===== config.mk =====
export PLATFORM = asap7
export DESIGN_NAME = mem_access_unit
export DESIGN_NICKNAME = d
export VERILOG_FILES = /design/src/rtl/mem_access_pkg.sv /design/src/rtl/load_extend.sv /design/src/rtl/mem_access_unit.sv
export SDC_FILE = /design/constraint.sdc
export NUM_CORES = 1
export LEC_CHECK = 0
export BUFFER_PORTS_ARGS = -buffer_cell BUFx4_ASAP7_75t_R
export CAP_MARGIN = 20
export CORE_ASPECT_RATIO = 0.8
export CORE_UTILIZATION = 56
export CORNER = BC
export DETAILED_ROUTE_END_ITERATION = 12
export GPL_ROUTABILITY_DRIVEN = 0
export PLACE_DENSITY = 0.94
export SLEW_MARGIN = 0
export SYNTH_ARGS = -nofsm -noshare
export SYNTH_HDL_FRONTEND = slang
export SYNTH_SLANG_ARGS = --single-unit

===== constraint.sdc =====
# times in ps, capacitances in fF
create_clock -name clk -period 754 [get_ports clk]
set_input_delay 0 -clock clk [delete_from_list [all_inputs] [get_ports clk]]
set_output_delay 0 -clock clk [all_outputs]
set_load 5 [all_outputs]

===== src/rtl/mem_access_pkg.sv =====
// Shared definitions for the MEM-stage access unit.
// Covers funct3 encodings, FSM state encoding, fault codes and an access-size helper.
package mem_access_pkg;

  localparam logic [2:0] F3_B  = 3'b000;
  localparam logic [2:0] F3_H  = 3'b001;
  localparam logic [2:0] F3_W  = 3'b010;
  localparam logic [2:0] F3_BU = 3'b100;
  localparam logic [2:0] F3_HU = 3'b101;

  localparam logic [1:0] FLT_NONE    = 2'b00;
  localparam logic [1:0] FLT_MISAL   = 2'b01;
  localparam logic [1:0] FLT_RANGE   = 2'b10;
  localparam logic [1:0] FLT_ILLEGAL = 2'b11;

  typedef enum logic [1:0] {
    ST_IDLE    = 2'd0,
    ST_ISSUE   = 2'd1,
    ST_CAPTURE = 2'd2,
    ST_RESP    = 2'd3
  } state_t;

  // Access width in bytes; funct3[1:0] selects byte/half/word.
  function automatic logic [2:0] access_bytes(input logic [2:0] f3);
    logic [2:0] n;
    case (f3[1:0])
      2'b00:   n = 3'd1;
      2'b01:   n = 3'd2;
      default: n = 3'd4;
    endcase
    return n;
  endfunction

endpackage


===== src/rtl/load_extend.sv =====
// Sign/zero extension of little-endian load data according to funct3.
// Sub-word data is taken from the low lanes of the raw read.
module load_extend
  import mem_access_pkg::*;
(
  input  logic [2:0]  funct3,
  input  logic [31:0] raw,
  output logic [31:0] data
);

  // Select the extension matching the load type.
  always_comb begin
    data = raw;
    case (funct3)
      F3_B:    data = {{24{raw[7]}}, raw[7:0]};
      F3_BU:   data = {24'd0, raw[7:0]};
      F3_H:    data = {{16{raw[15]}}, raw[15:0]};
      F3_HU:   data = {16'd0, raw[15:0]};
      F3_W:    data = raw;
      default: data = raw;
    endcase
  end

endmodule


===== src/rtl/mem_access_unit.sv =====
// MEM-stage load/store controller: accepts one access, checks it, strobes Data_mem,
// waits out the registered read and returns extended data with a fault code.
module mem_access_unit
  import mem_access_pkg::*;
#(
  parameter int unsigned MEM_BYTES        = 256,
  parameter bit          ALLOW_MISALIGNED = 1'b0
) (
  input  logic        clk,
  input  logic        rst,
  input  logic        req_valid,
  output logic        req_ready,
  input  logic        req_write,
  input  logic [2:0]  req_funct3,
  input  logic [31:0] req_addr,
  input  logic [31:0] req_wdata,
  input  logic [4:0]  req_rd,
  output logic [31:0] mem_addr,
  output logic        mem_write,
  output logic        mem_read,
  output logic        mem_half,
  output logic        mem_byte,
  output logic [31:0] mem_wdata,
  input  logic [31:0] mem_rdata,
  output logic        rsp_valid,
  input  logic        rsp_ready,
  output logic [31:0] rsp_rdata,
  output logic [4:0]  rsp_rd,
  output logic [1:0]  rsp_fault
);

  state_t      state_r;
  state_t      next_state_s;
  logic        write_r;
  logic [2:0]  funct3_r;
  logic [4:0]  rd_r;
  logic        accept_s;
  logic [2:0]  size_s;
  logic [32:0] last_byte_s;
  logic        legal_f3_s;
  logic        misal_s;
  logic [1:0]  fault_s;
  logic [31:0] ext_data_s;

  load_extend u_load_extend (
    .funct3 (funct3_r),
    .raw    (mem_rdata),
    .data   (ext_data_s)
  );

  assign accept_s = req_valid && req_ready;

  // Request check; 33-bit end address so a top-of-space access cannot wrap to legal.
  always_comb begin
    size_s      = access_bytes(req_funct3);
    last_byte_s = {1'b0, req_addr} + {30'd0, size_s} - 33'd1;
    if (req_write) begin
      legal_f3_s = (req_funct3 == F3_B) || (req_funct3 == F3_H) || (req_funct3 == F3_W);
    end else begin
      legal_f3_s = (req_funct3 == F3_B) || (req_funct3 == F3_H) || (req_funct3 == F3_W) ||
                   (req_funct3 == F3_BU) || (req_funct3 == F3_HU);
    end
    misal_s = ((size_s == 3'd2) && req_addr[0]) ||
              ((size_s == 3'd4) && (req_addr[1:0] != 2'b00));
    if (!legal_f3_s) begin
      fault_s = FLT_ILLEGAL;
    end else if (last_byte_s >= 33'(MEM_BYTES)) begin
      fault_s = FLT_RANGE;
    end else if (misal_s && !ALLOW_MISALIGNED) begin
      fault_s = FLT_MISAL;
    end else begin
      fault_s = FLT_NONE;
    end
  end

  // Next-state logic.
  always_comb begin
    next_state_s = state_r;
    case (state_r)
      ST_IDLE: begin
        if (accept_s) begin
          next_state_s = (fault_s != FLT_NONE) ? ST_RESP : ST_ISSUE;
        end else begin
          next_state_s = ST_IDLE;
        end
      end
      ST_ISSUE:   next_state_s = write_r ? ST_RESP : ST_CAPTURE;
      ST_CAPTURE: next_state_s = ST_RESP;
      ST_RESP: begin
        if (rsp_ready) begin
          next_state_s = ST_IDLE;
        end else begin
          next_state_s = ST_RESP;
        end
      end
      default:    next_state_s = ST_IDLE;
    endcase
  end

  // State, request latch and registered outputs; strobes live exactly one cycle.
  always_ff @(posedge clk) begin
    if (rst) begin
      state_r   <= ST_IDLE;
      write_r   <= 1'b0;
      funct3_r  <= 3'd0;
      rd_r      <= 5'd0;
      req_ready <= 1'b1;
      mem_addr  <= 32'd0;
      mem_wdata <= 32'd0;
      mem_write <= 1'b0;
      mem_read  <= 1'b0;
      mem_half  <= 1'b0;
      mem_byte  <= 1'b0;
      rsp_valid <= 1'b0;
      rsp_rdata <= 32'd0;
      rsp_rd    <= 5'd0;
      rsp_fault <= FLT_NONE;
    end else begin
      state_r   <= next_state_s;
      req_ready <= (next_state_s == ST_IDLE);
      rsp_valid <= (next_state_s == ST_RESP);
      mem_write <= 1'b0;
      mem_read  <= 1'b0;
      mem_half  <= 1'b0;
      mem_byte  <= 1'b0;
      if (accept_s) begin
        write_r  <= req_write;
        funct3_r <= req_funct3;
        rd_r     <= req_rd;
      end
      if (accept_s && (fault_s == FLT_NONE)) begin
        mem_addr  <= req_addr;
        mem_wdata <= req_wdata;
        mem_write <= req_write;
        mem_read  <= !req_write;
        mem_half  <= (size_s == 3'd2);
        mem_byte  <= (size_s == 3'd1);
      end
      // Response payload is loaded on the cycle that enters RESP and then held.
      if (accept_s && (fault_s != FLT_NONE)) begin
        rsp_rdata <= 32'd0;
        rsp_rd    <= 5'd0;
        rsp_fault <= fault_s;
      end else if ((state_r == ST_ISSUE) && write_r) begin
        rsp_rdata <= 32'd0;
        rsp_rd    <= 5'd0;
        rsp_fault <= FLT_NONE;
      end else if (state_r == ST_CAPTURE) begin
        rsp_rdata <= ext_data_s;
        rsp_rd    <= rd_r;
        rsp_fault <= FLT_NONE;
      end
    end
  end

endmodule

==> results of run 1 <==
==> power by group <==
group,switching (mW),internal (mW),total [mW]
Clock,0.103,0.203,0.306
Sequential,0.00807,0.256,0.265
Combinational,0.0990,0.106,0.205
==> sequential cells by signal, summed over array words and instances, names as in the netlist <==
signal,count
rsp_valid,1
mem_byte,1
write_r,1
mem_wdata,32
rd_r,5
req_ready,1
rsp_rdata,32
funct3_r,3
mem_write,1
mem_half,1
mem_read,1
state_r,2
mem_addr,32
rsp_fault,2
rsp_rd,5
==> logic make-up after synthesis <==
group,synth area share (%)
and+or+nand+nor,23.6
buffers and inverters,12.4
AOI/OAI and AO/OA,27.2
xor gates and xnor gates,4.57
DFF,32.2
==> per-stage QoR <==
| stage | util, % | power, mW | cells | hold WS, ps | instance area (sq um) |
|---|---|---|---|---|---|
| 3_3_place_gp | 67.4 | 0.449 | 1142 | 13.0 | 127 |
| 2_1_floorplan | - | 0.409 | 910 | -5.27 | 109 |
| 6_report | 77.6 | 0.775 | 1356 | 1.25 | 147 |
| 3_5_place_dp | 67.4 | 0.450 | 1142 | 13.3 | 127 |
| 4_1_cts | 77.5 | 0.768 | 1355 | 0.265 | 146 |
| 5_1_grt | 77.6 | 0.788 | 1356 | 0.122 | 147 |
==> path summary, 6_finish.rpt <==
kind                 startpoint       endpoint  slack [ps]
hold / removal    req_wdata[27]  mem_wdata[27]           1
setup / recovery  req_funct3[0]       mem_half         337
setup reg to reg    funct3_r[1]  rsp_rdata[23]         422
hold reg to reg         rd_r[2]      rsp_rd[2]          44
==> synthesized netlist by cell type, types with 3 or more instances <==
master	instances	area, sq um
INVx1	163	7.13
OR5x1	7	0.816
OA211x2	79	9.21
OR4x1	59	6.02
XNOR2x2	20	3.21
OAI21x1	24	2.80
AND5x1	5	0.583
DFFHQNx1	120	35.0
AO21x1	45	3.94
BUFx6f	5	0.729
NOR2x1	25	2.19
AND3x2	30	3.06
OA31x2	3	0.656
XOR2x2	11	1.76
BUFx3	23	2.01
AOI211x1	3	0.525
NOR3x1	5	0.802
AND4x1	20	2.04
AND2x2	24	2.10
AOI22x1	4	0.583
NAND2x1	30	2.62
AND3x1	33	2.89
OR2x2	7	0.612
OA21x2	47	4.80
OR3x1	15	1.31
AO33x2	3	0.437
AO32x1	17	1.98
NAND3x1	4	0.642
AO31x2	6	1.40
AOI21x1	13	1.52
BUFx2	47	3.43
AOI221x1	3	0.612
==> cells in the final DEF (no fill, tap or decap), drive strengths merged, types with 4 or more instances in the layout <==
master,netlist,final
OR4,59,59
NOR2,25,25
DFFHQN,120,120
OR3,15,15
OR5,7,7
NAND2,30,30
INV,163,166
AND4,20,20
AND2,24,24
AOI21,13,13
OR2,7,7
AND3,63,63
OA211,79,79
NOR3,5,5
XNOR2,20,20
NAND3,4,4
AOI22,4,4
OA21,47,47
OAI21,24,24
AND5,5,5
BUF,77,430
AO21,45,45
XOR2,11,11
AO31,6,6
AO32,17,17
==> layer usage <==
layer  GRT usage [%]  wire length (microns)  vias up
M1                 -                      -     3881
M2              33.3                   1020     5297
M3              28.8                   1500      993
M4              6.69                    544      130
M5              3.11                    101        0
M6                 0                      0        0
M7                 0                      0        -
==> timing repair <==
| item | 4_1_cts | 5_1_grt |
|---|---|---|
| endpoints found under the setup margin | 0 | 0 |
| gates resized for setup | 0 | 0 |
| hold endpoints to repair | 89 | 0 |
| setup buffers | 0 | 0 |
| hold buffers | 183 | 0 |
==> worst register-to-register path: cells and delay by family (launching register included) <==
family / cells / stage delay [ps]
AND/OR/NAND/NOR: 4 / 172
flip-flops: 1 / 104
AO/OA/AOI/OAI: 2 / 47
==> layout make-up <==
| class | instances | area [sq um] | share of cell area, % |
|---|---|---|---|
| Tap cell | 90 | 2.62 | 1.79 |
| Sequential cell | 120 | 35.0 | 23.8 |
| Timing Repair Buffer | 403 | 35.9 | 24.5 |
| Clock buffer | 27 | 5.48 | 3.74 |
| Clock inverter | 3 | 0.219 | 0.149 |
| Multi-Input combinational cell | 550 | 60.3 | 41.1 |
| Inverter | 163 | 7.13 | 4.86 |
==> results.py, run 1 <==
metrics = {
    "outcome": {
        "outcome": "completed",
    },
    "min_path": {
        "hold_depth": 5,
        "hold_class": "input pin to register",
    },
    "critical_path": {
        "reg2regPathDepth": 6,
        "critPathMaxStageDelay_ps": 93,
        "worst_setup_path_start_kind": "input pin",
        "path_cells": "BUFx2, BUFx2, BUFx4, AND3x1, OA21x2, OA211x2, OA211x2, AOI221x1, AND2x2, OR5x1, OR3x1, BUFx12f, NOR3x1, AND4x1, BUFx2",
        "arrival_ps": 465,
        "required_ps": 802,
        "critPathBufInv": 5,
        "endpoint_kind": "register",
        "crit_slowest_cell": "NOR3x1",
        "path_delay_family": "simple AND/OR/NAND/NOR gates",
        "path_common_cell": "BUFx2",
        "cp.depth": 15,
        "path_class": "input pin to register",
        "cp_max_fo": 44,
    },
    "pwr": {
        "power_density_nw_per_um2": 5280,
        "vdd_ir_drop_max_uv": 3040,
        "power_leakage_nw": 98.6,
    },
    "route": {
        "drtIter0Drc": 340,
        "wire_per_inst_microns": 2.33,
        "drt-total-wl_mm": 3.17,
        "antenna_left": 0,
        "num_vias": 10300,
        "post_drt_via_cell_ratio": 7.60,
        "drc_errors": 0,
        "drt_first_pass_iters": 4,
    },
    "synthesis": {
        "syn-mean-instance-area_sq_um": 0.120,
        "synthArstFlopShare_pct": 0,
        "syn_nets": 1019,
        "synth_cells": 910,
        "seq_area_frac_synth_pct": 32.2,
        "synth_flop_cell": "DFFHQNx1",
        "yosysWarnings": 1,
        "synth_area_sq_um": 109,
        "synth_cell_type_count": 39,
        "ys_ff_latch": 120,
    },
    "clock_tree": {
        "root_buffer": "BUFx4",
        "clock_latency_ps": 59,
        "cts_made_buffers": 17,
        "cts_buffer_depth": 2,
        "tritoncts": "built",
        "h-tree-depth": 4,
        "clk_pin_slew_worst_paths_ps": 12,
        "clock_sinks": 120,
    },
    "global_route": {
        "grt_max_degree": 86,
        "grt_pass1_vias": 9321,
        "grtUsageTotal_pct": 14.7,
        "grt_pass1_wl_mm": 4.81,
        "global_route.overflow_total": 0,
    },
    "timing": {
        "finalCritPeriodShare_pct": 55.3,
        "worst_clock_skew_ps": 2.82,
        "setup_viol_count_final": 0,
        "fin_crit_ps": 417,
        "slew_violations": 0,
        "timing.max_slew.rel_slack_pct": 30.8,
        "tns_ps": 0,
        "tightest_slew_ps": 221,
        "final.setup.worst_slack_ps": 337,
        "grt_setup_unrepaired": "false",
        "clock.fmax_mhz": 2400,
        "hold_violations": 0,
    },
    "floorplanning": {
        "initial_utilization_pct": 57.6,
        "dieArea_sq_um": 254,
        "die_h_microns": 14.5,
        "core_area_sq_um": 189,
        "ioPinCount": 218,
        "rows": 45,
        "die_w_microns": 17.6,
    },
    "cells_and_area": {
        "drive_above_1_share_pct": 52.6,
        "nets": 1364,
        "antenna_cells": 0,
        "syn_to_final_growth_pct": 34.8,
        "n_fill_cell": 712,
    },
    "job": {
        "max_cap_violations": 0,
    },
    "place": {
        "io_buffer_count": 217,
        "dp_hpwl_mm": 1.95,
        "place_ws_ps": 252,
    },
}
(Power assumes the default switching activity.)
==> inputs of run 2 (changes only) <==
--- a/config.mk
+++ b/config.mk
@@ -8,11 +8,11 @@
 export BUFFER_PORTS_ARGS = -buffer_cell BUFx4_ASAP7_75t_R
 export CAP_MARGIN = 20
 export CORE_ASPECT_RATIO = 0.8
-export CORE_UTILIZATION = 56
+export CORE_UTILIZATION = 55
 export CORNER = BC
 export DETAILED_ROUTE_END_ITERATION = 12
 export GPL_ROUTABILITY_DRIVEN = 0
-export PLACE_DENSITY = 0.94
+export PLACE_DENSITY = 0.93
 export SLEW_MARGIN = 0
 export SYNTH_ARGS = -nofsm -noshare
 export SYNTH_HDL_FRONTEND = slang
==> constraint.sdc (replaced) <==
# times in ps, capacitances in fF
create_clock -name clk -period 437 [get_ports clk]
set_input_delay 0 -clock clk [delete_from_list [all_inputs] [get_ports clk]]
set_output_delay 0 -clock clk [all_outputs]
set_load 5 [all_outputs]
==> run 2 against run 1 <==
Sequential cell count unchanged. First-iteration DRC count decreased by 7.4%. Hold slack improved by 0.28 ps. Combinational power increased by 75%. Register-to-register slack got worse by 280 ps. Critical endpoint is now mem_wdata[20].
==> results.py, run 2 (synthesized netlist as in run 1, its figures left out) <==
metrics = {
    "timing": {
        "finalCritPeriodShare_pct": 73.4,
        "slew_violations": 0,
        "setup_viol_count_final": 0,
        "tightest_slew_ps": 158,
        "clock.fmax_mhz": 3120,
        "hold_violations": 0,
        "grt_setup_unrepaired": "false",
        "hold_ws_ps": 1.52,
        "worst_clock_skew_ps": 3.09,
        "fin_crit_ps": 321,
        "timing.max_slew.rel_slack_pct": 50.7,
        "tns_ps": 0,
    },
    "floorplanning": {
        "dieArea_sq_um": 258,
        "die_w_microns": 17.7,
        "rows": 46,
        "core_area_sq_um": 194,
        "ioPinCount": 218,
        "initial_utilization_pct": 55.9,
        "die_h_microns": 14.6,
    },
    "clock_tree": {
        "h-tree-depth": 4,
        "cts_buffer_depth": 2,
        "tritoncts": "built",
        "clock_sinks": 120,
        "ctsHoldBuffers": 183,
        "clk_pin_slew_worst_paths_ps": 12,
        "root_buffer": "BUFx4",
        "cts_made_buffers": 17,
        "cts_setup_buffers": 0,
        "cts_resized": 0,
        "clock_latency_ps": 61,
    },
    "outcome": {
        "outcome": "completed",
    },
    "route": {
        "drtIter0Drc": 315,
        "wl_m4_microns": 530,
        "wl_m2_mm": 1.06,
        "num_vias": 10600,
        "drt_first_pass_iters": 4,
        "m3_length_mm": 1.63,
        "drt-total-wl_mm": 3.32,
        "post_drt_via_cell_ratio": 7.79,
        "drc_errors": 0,
        "antenna_left": 0,
        "wire_per_inst_microns": 2.44,
    },
    "critical_path": {
        "arrival_ps": 375,
        "worst_setup_path_start_kind": "input pin",
        "path_delay_family": "simple AND/OR/NAND/NOR gates",
        "path_cells": "BUFx2, BUFx2, BUFx4, AND3x1, OA21x2, OA211x2, OA211x2, AOI221x1, AND2x2, OR5x1, OR3x1, BUFx3, OR4x1, OA211x2",
        "critPathMaxStageDelay_ps": 40,
        "cp_max_fo": 40,
        "worstReg2RegStart": "state_r[0]",
        "endpoint_kind": "register",
        "path_common_cell": "OA211x2",
        "critPathBufInv": 4,
        "required_ps": 491,
        "crit_slowest_cell": "OR5x1",
        "critPathLaunch": "req_funct3[0]",
        "path_class": "input pin to register",
    },
    "pwr": {
        "power_density_nw_per_um2": 9410,
        "vdd_ir_drop_max_uv": 4640,
        "total_power_mw": 1.39,
        "power_leakage_nw": 99.3,
    },
    "cells_and_area": {
        "ff_latch_area_sq_um": 35.0,
        "antenna_cells": 0,
        "n_fill_cell": 731,
        "multi_input_area_sq_um": 60.3,
        "syn_to_final_growth_pct": 35.7,
        "nets": 1369,
        "design_area_sq_um": 148,
        "layout_commonest_cell": "BUFx4",
        "drive_above_1_share_pct": 52.9,
        "layout_common_cells": "BUFx4 (218), BUFx2 (185), INVx1 (163), DFFHQNx1 (120), OA211x2 (79)",
        "largestRegisters": "mem_addr x32, mem_wdata x32, rsp_rdata x32",
        "stdcell_count": 1365,
    },
    "job": {
        "max_cap_violations": 0,
    },
    "global_route": {
        "grt_pass1_wl_mm": 5.11,
        "grtUsageTotal_pct": 15.2,
        "grt_pass1_vias": 9856,
        "grt_max_degree": 82,
        "global_route.overflow_total": 0,
    },
    "min_path": {
        "hp-start": "req_wdata[16]",
        "hold_class": "input pin to register",
    },
    "place": {
        "placed_cell_area_sq_um": 128,
        "io_buffer_count": 217,
        "dp_cells": 1149,
        "dp_hpwl_mm": 1.95,
    },
}
[run 2: area by class of cell]
| class | count | share of cell area, % |
|---|---|---|
| repair buffers | 408 | 24.5 |
| inverters | 163 | 4.83 |
| well taps | 92 | 1.82 |
| multi-input cells | 550 | 40.9 |
| clock inverters | 5 | 0.286 |
| clock buffers | 27 | 4.01 |
| flip-flops and latches | 120 | 23.7 |
[run 2: per-layer routing]
metal	share of wire [%]	global-route usage, %
M2	32	32.4
M3	49	31.6
M4	16	6.57
M5	3.2	3.18
M6	0	0
M7	0	0
[run 2: power by group]
group          internal (mW)  total [mW]  switching, mW
clock network          0.388       0.578          0.190
registers              0.442       0.453         0.0108
logic                  0.183       0.359          0.176
[run 2: path summary, 6_finish.rpt]
kind | endpoint | slack, ps | depth (start not counted)
max | mem_wdata[20] | 116 | 14
min | mem_wdata[16] | 2 | 5
max reg2reg | rsp_rdata[19] | 147 | 6
min reg2reg | rsp_rd[3] | 46 | 2
[run 2: tightest hold or removal path, stage by stage]
cell and delay [ps]:
BUFx2 10, BUFx4 16, BUFx2 12, OR4x1 9, OA211x2 16
[run 2: through the flow]
| stage | utilization (%) | worst slack [ps] |
|---|---|---|
| after floorplan | - | 123 |
| after global placement | 65.8 | 90.5 |
| after detailed placement | 65.8 | 86.1 |
| after CTS | 75.9 | 134 |
| after global routing | 75.9 | 118 |
| final | 75.9 | 116 |
==> inputs of run 3 (changes only) <==
==> constraint.sdc (replaced) <==
# times in ps, capacitances in fF
create_clock -name clk -period 330 [get_ports clk]
set_input_delay 0 -clock clk [delete_from_list [all_inputs] [get_ports clk]]
set_output_delay 0 -clock clk [all_outputs]
set_load 5 [all_outputs]
==> run 3 against run 2 <==
First-iteration DRC count increased by 15%. Sequential cell count unchanged. Non-clock buffer count increased by 47. Power increased by 29%. Count of clock-buffer cells in the layout decreased by 1. Largest power group unchanged.
==> results.py, run 3 (synthesized netlist as in run 1, its figures left out) <==
metrics = {
    "timing": {
        "final.setup.worst_slack_ps": 33.6,
        "setup_viol_count_final": 0,
        "tightest_slew_ps": 168,
        "grt_setup_unrepaired": "false",
        "worst_clock_skew_ps": 4.10,
        "slew_violations": 0,
        "tns_ps": 0,
        "finalCritPeriodShare_pct": 89.8,
        "hold_violations": 0,
        "timing.max_slew.rel_slack_pct": 47.5,
        "clock.fmax_mhz": 3370,
        "fin_crit_ps": 296,
    },
    "route": {
        "drc_errors": 0,
        "num_vias": 10900,
        "antenna_left": 0,
        "drt-total-wl_mm": 3.34,
        "drt_first_pass_iters": 4,
        "post_drt_via_cell_ratio": 7.69,
        "drtIter0Drc": 361,
        "wire_per_inst_microns": 2.37,
    },
    "clock_tree": {
        "root_buffer": "BUFx4",
        "clock_sinks": 120,
        "clk_pin_slew_worst_paths_ps": 12,
        "h-tree-depth": 4,
        "cts_buffer_depth": 2,
        "tritoncts": "built",
        "cts_made_buffers": 17,
        "cts_resized": 0,
        "ctsHoldBuffers": 184,
        "cts_setup_buffers": 0,
        "clock_latency_ps": 62,
    },
    "cells_and_area": {
        "layout_commonest_cell": "BUFx4",
        "design_area_sq_um": 152,
        "largestRegisters": "mem_addr x32, mem_wdata x32, rsp_rdata x32",
        "nets": 1416,
        "layout_common_cells": "BUFx4 (218), BUFx2 (189), INVx1 (163), DFFHQNx1 (120), OA211x2 (79)",
        "stdcell_count": 1412,
        "drive_above_1_share_pct": 54.5,
        "syn_to_final_growth_pct": 39.5,
        "antenna_cells": 0,
    },
    "critical_path": {
        "cp_max_fo": 23,
        "worst_setup_path_start_kind": "input pin",
        "arrival_ps": 351,
        "endpoint_kind": "register",
        "path_class": "input pin to register",
        "required_ps": 385,
        "reg2regPathDepth": 6,
    },
    "global_route": {
        "global_route.overflow_total": 0,
        "grtUsageTotal_pct": 15.5,
        "grt_max_degree": 81,
        "grt_pass1_wl_mm": 5.19,
        "grt_pass1_vias": 10100,
    },
    "place": {
        "placed_cell_area_sq_um": 132,
        "dp_hpwl_mm": 2.06,
        "place_ws_ps": 2.59,
        "io_buffer_count": 217,
        "dp_cells": 1193,
    },
    "min_path": {
        "hold_class": "input pin to register",
        "hold_depth": 5,
    },
    "floorplanning": {
        "dieArea_sq_um": 258,
        "rows": 46,
        "die_w_microns": 17.7,
        "ioPinCount": 218,
        "die_h_microns": 14.6,
        "core_area_sq_um": 194,
        "initial_utilization_pct": 55.9,
    },
    "job": {
        "max_cap_violations": 0,
    },
    "pwr": {
        "vdd_ir_drop_max_uv": 6890,
        "total_power_mw": 1.80,
        "power_leakage_nw": 104,
        "power_density_nw_per_um2": 11900,
    },
    "outcome": {
        "outcome": "completed",
    },
}
run 3: cell count changes in the layout (fill, tap and decap cells not counted), sizes merged:
cell,delta
BUF,+46
INV,+1
run 3: stage by stage:
stage / util [%] / hold WS (ps)
after floorplan: - / -5.27
after global placement: 68.0 / 13.3
after detailed placement: 68.0 / 13.1
after CTS: 77.9 / 0.191
after global routing: 78.0 / 0.111
final: 78.0 / 0.750
run 3: area by class of cell:
type	count	area [sq um]
clock inverters	6	0.539
clock buffers	26	5.32
well taps	92	2.68
inverters	163	7.13
repair buffers	455	40.8
fillers	710	42.7
flip-flops and latches	120	35.0
multi-input cells	550	60.3
run 3: worst paths after layout:
check | slack, ps | start | end
min | 0.7 | req_wdata[13] | mem_wdata[13]
max reg2reg | 73 | req_ready | mem_wdata[14]
min reg2reg | 45 | rd_r[2] | rsp_rd[2]
max | 34 | req_addr[4] | mem_wdata[16]
run 3: per-layer routing:
metal,wire [microns],up-vias,part of all wire (%),track usage (%)
M1,-,3987,-,-
M2,1040,5570,31,33.1
M3,1630,1143,49,31.6
M4,544,158,16,6.17
M5,125,0,3.7,4.47
M6,0,0,0,0
M7,0,-,0,0
run 3: worst max-delay path, stage by stage:
cell and delay (ps):
BUFx2 12, BUFx4 22, OR4x1 36, AO222x2 35, AO31x2 18, NAND2x1 11, XNOR2x2 26, OR5x1 32
OR5x1 29, OR2x2 29, BUFx6f 23, OR4x1 28, BUFx2 14, OA211x2 25
run 3: where the power goes:
part           switching, mW  internal [mW]
logic                  0.238          0.251
registers             0.0116          0.586
clock network          0.252          0.461
total                  0.502           1.30
